## config.mk

```make
export PLATFORM = asap7
export DESIGN_NAME = reduce_accumulator_flat
export DESIGN_NICKNAME = d
export VERILOG_FILES = /design/src/rtl/reduce_accumulator_if.sv /design/src/rtl/reduce_accumulator.sv /design/src/flat_wrapper.sv
export SDC_FILE = /design/constraint.sdc
export NUM_CORES = 1
export LEC_CHECK = 0
export BUFFER_PORTS_ARGS = -buffer_cell BUFx4_ASAP7_75t_R
export CAP_MARGIN = 10
export CORE_ASPECT_RATIO = 2
export CORE_UTILIZATION = 50
export CORNER = BC
export DETAILED_ROUTE_END_ITERATION = 8
export PLACE_DENSITY = 0.84
export SLEW_MARGIN = 15
export SYNTH_ARGS = -nofsm -noshare
export SYNTH_HDL_FRONTEND = slang
export SYNTH_SLANG_ARGS = --single-unit
```

## constraint.sdc

```tcl
# times in ps, capacitances in fF
create_clock -name i_clk -period 310 [get_ports i_clk]
set_input_delay 15.5 -clock i_clk [delete_from_list [all_inputs] [get_ports i_clk]]
set_output_delay 15.5 -clock i_clk [all_outputs]
set_load 5 [all_outputs]
```

## src/rtl/reduce_accumulator_if.sv

```systemverilog
// Stream-in / drain-out handshake plus the external BRAM port of reduce_accumulator.
interface reduce_accumulator_if #(
  parameter int unsigned C_WIDTH     = 32,
  parameter int unsigned C_LOG_DEPTH = 2
) ();
  logic                   i_valid;
  logic                   o_ready;
  logic [C_LOG_DEPTH-1:0] i_key;
  logic [C_WIDTH-1:0]     i_value;
  logic                   i_flush;
  logic                   o_valid;
  logic                   i_ready;
  logic [C_LOG_DEPTH-1:0] o_key;
  logic [C_WIDTH-1:0]     o_sum;
  logic                   o_done;
  logic [C_LOG_DEPTH-1:0] o_waddr;
  logic                   o_wen;
  logic [C_WIDTH-1:0]     o_wdata;
  logic [C_LOG_DEPTH-1:0] o_raddr;
  logic                   o_ce;
  logic [C_WIDTH-1:0]     i_rdata;

  modport slave (
    input  i_valid, i_key, i_value, i_flush, i_ready, i_rdata,
    output o_ready, o_valid, o_key, o_sum, o_done,
           o_waddr, o_wen, o_wdata, o_raddr, o_ce
  );

  modport master (
    output i_valid, i_key, i_value, i_flush, i_ready, i_rdata,
    input  o_ready, o_valid, o_key, o_sum, o_done,
           o_waddr, o_wen, o_wdata, o_raddr, o_ce
  );
endinterface

```

## src/rtl/reduce_accumulator.sv

```systemverilog
// Per-key running sums held in an external BRAM; one beat per cycle with write forwarding,
// and a flush that drains every (key, sum) pair in key order while zeroing the table.
module reduce_accumulator #(
  parameter int unsigned C_WIDTH     = 32,
  parameter int unsigned C_LOG_DEPTH = 2
) (
  input  logic               i_clk,
  input  logic               i_rst_n,
  reduce_accumulator_if.slave bus
);

  localparam int unsigned DEPTH = 1 << C_LOG_DEPTH;

  typedef enum logic [1:0] {
    ACCUM   = 2'd0,
    FL_WAIT = 2'd1,
    FL_RD   = 2'd2,
    FL_OUT  = 2'd3
  } state_t;

  state_t                 state, state_nxt;
  logic [C_LOG_DEPTH-1:0] cnt, cnt_nxt;
  logic                   done_q, done_nxt;

  logic                   s1_valid;
  logic [C_LOG_DEPTH-1:0] s1_key;
  logic [C_WIDTH-1:0]     s1_value;

  logic                   prev_wen;
  logic [C_LOG_DEPTH-1:0] prev_waddr;
  logic [C_WIDTH-1:0]     prev_wdata;

  logic                   accept_c;
  logic                   ready_c;
  logic [C_WIDTH-1:0]     operand_c;
  logic                   ce_c, wen_c, valid_c;
  logic [C_LOG_DEPTH-1:0] raddr_c, waddr_c, key_c;
  logic [C_WIDTH-1:0]     wdata_c, sum_c;

  assign accept_c = bus.i_valid & ready_c;

  // BRAM read returns pre-write data, so a same-key write in the previous cycle must be forwarded
  assign operand_c = (prev_wen && (prev_waddr == s1_key)) ? prev_wdata : bus.i_rdata;

  // Next-state and all combinational port drive
  always_comb begin
    state_nxt = state;
    cnt_nxt   = cnt;
    done_nxt  = 1'b0;
    ready_c   = 1'b0;
    ce_c      = 1'b0;
    raddr_c   = '0;
    wen_c     = 1'b0;
    waddr_c   = '0;
    wdata_c   = '0;
    valid_c   = 1'b0;
    key_c     = '0;
    sum_c     = '0;

    if (s1_valid) begin
      wen_c   = 1'b1;
      waddr_c = s1_key;
      wdata_c = operand_c + s1_value;
    end

    unique case (state)
      ACCUM: begin
        ready_c = 1'b1;
        if (bus.i_valid) begin
          ce_c    = 1'b1;
          raddr_c = bus.i_key;
        end
        if (bus.i_flush) state_nxt = FL_WAIT;
      end
      FL_WAIT: begin
        cnt_nxt   = '0;
        state_nxt = FL_RD;
      end
      FL_RD: begin
        ce_c      = 1'b1;
        raddr_c   = cnt;
        state_nxt = FL_OUT;
      end
      FL_OUT: begin
        valid_c = 1'b1;
        key_c   = cnt;
        sum_c   = bus.i_rdata;
        if (bus.i_ready) begin
          wen_c   = 1'b1;
          waddr_c = cnt;
          wdata_c = '0;
          if (cnt == C_LOG_DEPTH'(DEPTH - 1)) begin
            done_nxt  = 1'b1;
            state_nxt = ACCUM;
          end else begin
            cnt_nxt   = cnt + C_LOG_DEPTH'(1);
            state_nxt = FL_RD;
          end
        end
      end
      default: state_nxt = ACCUM;
    endcase
  end

  always_ff @(posedge i_clk or negedge i_rst_n) begin
    if (!i_rst_n) begin
      state      <= ACCUM;
      cnt        <= '0;
      done_q     <= 1'b0;
      s1_valid   <= 1'b0;
      s1_key     <= '0;
      s1_value   <= '0;
      prev_wen   <= 1'b0;
      prev_waddr <= '0;
      prev_wdata <= '0;
    end else begin
      state      <= state_nxt;
      cnt        <= cnt_nxt;
      done_q     <= done_nxt;
      s1_valid   <= accept_c;
      if (accept_c) begin
        s1_key   <= bus.i_key;
        s1_value <= bus.i_value;
      end
      prev_wen   <= wen_c;
      prev_waddr <= waddr_c;
      prev_wdata <= wdata_c;
    end
  end

  assign bus.o_ready = ready_c;
  assign bus.o_valid = valid_c;
  assign bus.o_key   = key_c;
  assign bus.o_sum   = sum_c;
  assign bus.o_done  = done_q;
  assign bus.o_ce    = ce_c;
  assign bus.o_raddr = raddr_c;
  assign bus.o_wen   = wen_c;
  assign bus.o_waddr = waddr_c;
  assign bus.o_wdata = wdata_c;

endmodule
```

## src/flat_wrapper.sv

```systemverilog
// flat-port wrapper written by rule: the top's interface ports become plain ports
module reduce_accumulator_flat 
#(
  parameter int unsigned C_WIDTH     = 32,
  parameter int unsigned C_LOG_DEPTH = 2
)
  (i_clk, i_rst_n, bus_i_valid, bus_i_key, bus_i_value, bus_i_flush, bus_i_ready, bus_i_rdata, bus_o_ready, bus_o_valid, bus_o_key, bus_o_sum, bus_o_done, bus_o_waddr, bus_o_wen, bus_o_wdata, bus_o_raddr, bus_o_ce);
  reduce_accumulator_if #(.C_WIDTH(C_WIDTH), .C_LOG_DEPTH(C_LOG_DEPTH)) bus_i ();
  input  logic i_clk;
  input  logic i_rst_n;
  input wire logic [$bits(bus_i.i_valid)-1:0] bus_i_valid;
  input wire logic [$bits(bus_i.i_key)-1:0] bus_i_key;
  input wire logic [$bits(bus_i.i_value)-1:0] bus_i_value;
  input wire logic [$bits(bus_i.i_flush)-1:0] bus_i_flush;
  input wire logic [$bits(bus_i.i_ready)-1:0] bus_i_ready;
  input wire logic [$bits(bus_i.i_rdata)-1:0] bus_i_rdata;
  output wire logic [$bits(bus_i.o_ready)-1:0] bus_o_ready;
  output wire logic [$bits(bus_i.o_valid)-1:0] bus_o_valid;
  output wire logic [$bits(bus_i.o_key)-1:0] bus_o_key;
  output wire logic [$bits(bus_i.o_sum)-1:0] bus_o_sum;
  output wire logic [$bits(bus_i.o_done)-1:0] bus_o_done;
  output wire logic [$bits(bus_i.o_waddr)-1:0] bus_o_waddr;
  output wire logic [$bits(bus_i.o_wen)-1:0] bus_o_wen;
  output wire logic [$bits(bus_i.o_wdata)-1:0] bus_o_wdata;
  output wire logic [$bits(bus_i.o_raddr)-1:0] bus_o_raddr;
  output wire logic [$bits(bus_i.o_ce)-1:0] bus_o_ce;
  assign bus_i.i_valid = bus_i_valid;
  assign bus_i.i_key = bus_i_key;
  assign bus_i.i_value = bus_i_value;
  assign bus_i.i_flush = bus_i_flush;
  assign bus_i.i_ready = bus_i_ready;
  assign bus_i.i_rdata = bus_i_rdata;
  assign bus_o_ready = bus_i.o_ready;
  assign bus_o_valid = bus_i.o_valid;
  assign bus_o_key = bus_i.o_key;
  assign bus_o_sum = bus_i.o_sum;
  assign bus_o_done = bus_i.o_done;
  assign bus_o_waddr = bus_i.o_waddr;
  assign bus_o_wen = bus_i.o_wen;
  assign bus_o_wdata = bus_i.o_wdata;
  assign bus_o_raddr = bus_i.o_raddr;
  assign bus_o_ce = bus_i.o_ce;
  reduce_accumulator #(.C_WIDTH(C_WIDTH), .C_LOG_DEPTH(C_LOG_DEPTH)) u_core (.i_clk(i_clk), .i_rst_n(i_rst_n), .bus(bus_i));
endmodule
```

==> flow_summary.json <==
{
  "critPathBufInv": 3,
  "seq_area_frac_synth_pct": 28.6,
  "cp.arrival_ps": 393,
  "end_kind": "output pin",
  "maxCapViolCount": 0,
  "tritoncts": "built",
  "drtIter0Drc": 192,
  "hp-class": "in -> reg",
  "max_freq_mhz": 2450,
  "period_minus_slack_ps": 409,
  "leakagePower_nw": 91.3,
  "setup_viol_count_final": 54,
  "synth_top_area_share_pct": 28.6,
  "ys_async_sr_fraction_pct": 100,
  "syn_inst": 744,
  "insertion_delay_ps": 51,
  "synth_compound_area_share_pct": 26.2,
  "synth_cell_type_count": 47,
  "clockRootBuffer": "BUFx4",
  "ys.flop_type": "DFFASRHQNx1",
  "diodes": 0,
  "core_area_um2": 196,
  "synth_fa_ha_area_share_pct": 2.37,
  "avgSynthCellArea_um2": 0.134,
  "hold_viol_final": 0,
  "place_hpwl_um": 2190,
  "drc": 0,
  "io_buffers": 145,
  "avgRoutedWirePerCell_um": 2.14,
  "die_y_um": 22.0,
  "synth.most_common_cell": "AND2x2",
  "total_power_w": 0.00524,
  "synth-simple-area-share_pct": 28.1,
  "grt_pass1_wl_um": 4350,
  "nNetsFinal": 1248,
  "startpoint_type": "flip-flop",
  "cp.required_ps": 295,
  "initial_utilization_pct": 50.8,
  "slew_violations": 0,
  "yosysWarnings": 1,
  "grt_max_degree": 75,
  "placementRows": 73,
  "violations": "setup timing",
  "status": "complete, but fails checks",
  "synth_top_area_cell": "DFFASRHQNx1",
  "htreeDepth": 3,
  "fin_tns_setup_ps": -2814,
  "numCtsBuffers": 9,
  "relSlewSlack_pct": 48.8,
  "crit_fanout": 6,
  "drt_pass1_iterations": 4,
  "drive_gt1_share_pct": 58.5,
  "synth_xor_area_share_pct": 8.96,
  "clock-sinks": 75,
  "grt_overflow_total": 0,
  "wirelength_um": 2840,
  "grt.total_usage_pct": 13.0,
  "syn2layout_area_growth_pct": 46.1,
  "grt_pass1_vias": 8922,
  "skew_ps": 4.45,
  "place_area_um2": 134,
  "netlist_area_um2": 99.6,
  "synth_comb_area_leader": "simple AND/OR/NAND/NOR gates",
  "crit_type": "reg -> out",
  "synth_commonest_cells": "79 x AND2x2, 75 x DFFASRHQNx1, 69 x AO21x1",
  "synth-seq-cells": 75,
  "cp_slowest_cell": "DFFASRHQNx1",
  "die_w_um": 12.0,
  "critical_path.top_delay_family": "simple AND/OR/NAND/NOR gates",
  "cts.reportedPaths.clkPinSlew_ps": 21,
  "boundaryPins": 146,
  "clock_path_buffers": 2,
  "grt_setup_unrepaired": "true",
  "gp_congestion": 0.613,
  "worst_slack_ps": -98.7,
  "crit_chain": "XOR2x2 -> BUFx6f -> OR4x2 -> NAND3x2 -> BUFx3 -> AND2x4 -> AND5x1 -> AO22x2 -> OA211x2 -> AO21x1 -> XOR2x2 -> AND2x4 -> BUFx6f",
  "period_share_pct": 132,
  "worstMarginPinSlew_ps": 164,
  "vias": 8946,
  "design_area_um2": 145,
  "peakVddDrop_v": 0.0133,
  "synthTopCellsByArea": "DFFASRHQNx1 29%, AND2x2 6.9%, OA31x2 6.2%, AO21x1 6.1%, XNOR2x2 5.2%",
  "crit_path_max_incr_delay_ps": 52,
  "p_per_area_mw_per_mm2": 36000,
  "vias_per_cell": 6.74,
  "dieArea_um2": 263,
  "drtAntennaViolNets": 0
}
-- layer usage --
metal | global-route usage, % | vias up | share of wire (%) | routed length, µm
M7 | 0 | - | 0 | 0
M6 | 0 | 0 | 0 | 0
M5 | 4.71 | 0 | 5.1 | 144
M4 | 2.59 | 127 | 7.3 | 206
M3 | 32.9 | 530 | 60 | 1690
M2 | 21.9 | 4903 | 28 | 793
M1 | - | 3386 | - | -
-- power by group --
group          total [W]  leakage (nW)  internal, W  switching [W]
clock network   0.000278          1.53     0.000125       0.000153
registers       0.000645          8.22     0.000472       0.000173
logic            0.00432          81.6      0.00236        0.00196
total            0.00524          91.3      0.00296        0.00228
-- metrics by stage --
stage / util, % / hold slack, ps / setup WS [ps] / std cells
after global placement: 68.3 / 35.8 / -43.4 / 1217
after CTS: 73.7 / 1.44 / -97.1 / 1320
after global routing: 74.3 / 0.226 / -107 / 1328
after floorplan: - / -1.40 / -24.0 / 818
final: 74.3 / 3.22 / -98.7 / 1328
after detailed placement: 68.3 / 36.0 / -46.4 / 1217
-- cell type report --
class / count / area [µm²]
multi-input combinational: 571 / 67.0
fill: 924 / 50.4
timing repair buffer: 387 / 37.7
sequential: 75 / 28.4
tap: 146 / 4.26
tie: 75 / 3.28
inverter: 58 / 2.54
clock buffer: 11 / 1.39
clock inverter: 5 / 0.904
-- state kept, by name, summed over array words and instances, names as in the netlist --
signal	count
u_core.s1_valid	1
u_core.s1_value	32
u_core.state	2
u_core.cnt	2
u_core.prev_wdata	32
u_core.s1_key	2
u_core.bus.o_done	1
u_core.prev_wen	1
u_core.prev_waddr	2
-- worst reg2reg max path, stage by stage (launching register included) --
cell         delay (ps)
DFFASRHQNx1          52
XOR2x2               41
BUFx6f               22
BUFx6f               15
OA31x2               20
OR3x2                16
AND4x2               30
BUFx3                16
AND3x1               19
AOI22x1              11
AO21x2               23
BUFx3                15
NAND3x1              12
AND3x2               25
BUFx3                15
-- layout by cell type (no fill, tap or decap), drive strengths merged --
cell | synthesis | final
AO211 | 5 | 5
AO21 | 70 | 70
OAI21 | 16 | 16
AO221 | 4 | 4
OA211 | 10 | 10
AND4 | 23 | 23
BUF | 39 | 398
CKINVDC | 0 | 2
OR2 | 18 | 18
OAI22 | 1 | 1
OR4 | 25 | 25
MAJ | 18 | 18
NAND3 | 11 | 11
AO32 | 5 | 5
AO33 | 1 | 1
AND5 | 2 | 2
AOI21 | 9 | 9
AOI22 | 1 | 1
DFFASRHQN | 75 | 75
AO31 | 9 | 9
OR3 | 26 | 26
XOR2 | 17 | 17
NOR3 | 3 | 3
OA21 | 40 | 40
AND2 | 81 | 81
OA22 | 1 | 1
NOR2 | 57 | 57
AOI211 | 3 | 3
AND3 | 23 | 23
NAND2 | 23 | 23
OR5 | 2 | 2
INV | 58 | 61
AO22 | 1 | 1
OA31 | 28 | 28
TIEHI | 1 | 75
XNOR2 | 38 | 38
-- cells by family (layout without fill, tap and decap cells) --
logic type,count (synthesis),after routing
xor+xnor,55,55
flops,75,75
compound gates,204,204
buf+inv,97,461
other cells,1,75
simple gates,294,294
fa+ha+maj,18,18
-- timing repair --
action	in CTS	in global routing
hold endpoints to repair	82	0
resized for setup	63	12
pin swaps	40	20
setup endpoints to repair	49	57
setup buffers	12	8
cloned	2	0
hold buffers	73	0
-- worst paths after layout --
check | from | endpoint | slack, ps | depth (start not counted)
max | u_core.s1_key[1] | bus_o_wdata[28] | -99 | 13
min | bus_i_ready | u_core.cnt[0] | 3 | 4
max reg2reg | u_core.s1_key[1] | u_core.prev_wdata[14] | -35 | 14
min reg2reg | u_core.cnt[0] | u_core.cnt[0] | 44 | 1
max in group asynchronous | i_rst_n | u_core.s1_value[11] | 252 | 4
min in group asynchronous | i_rst_n | u_core.s1_value[12] | 4 | 3
No activity file was read; power rests on OpenSTA's default activity.
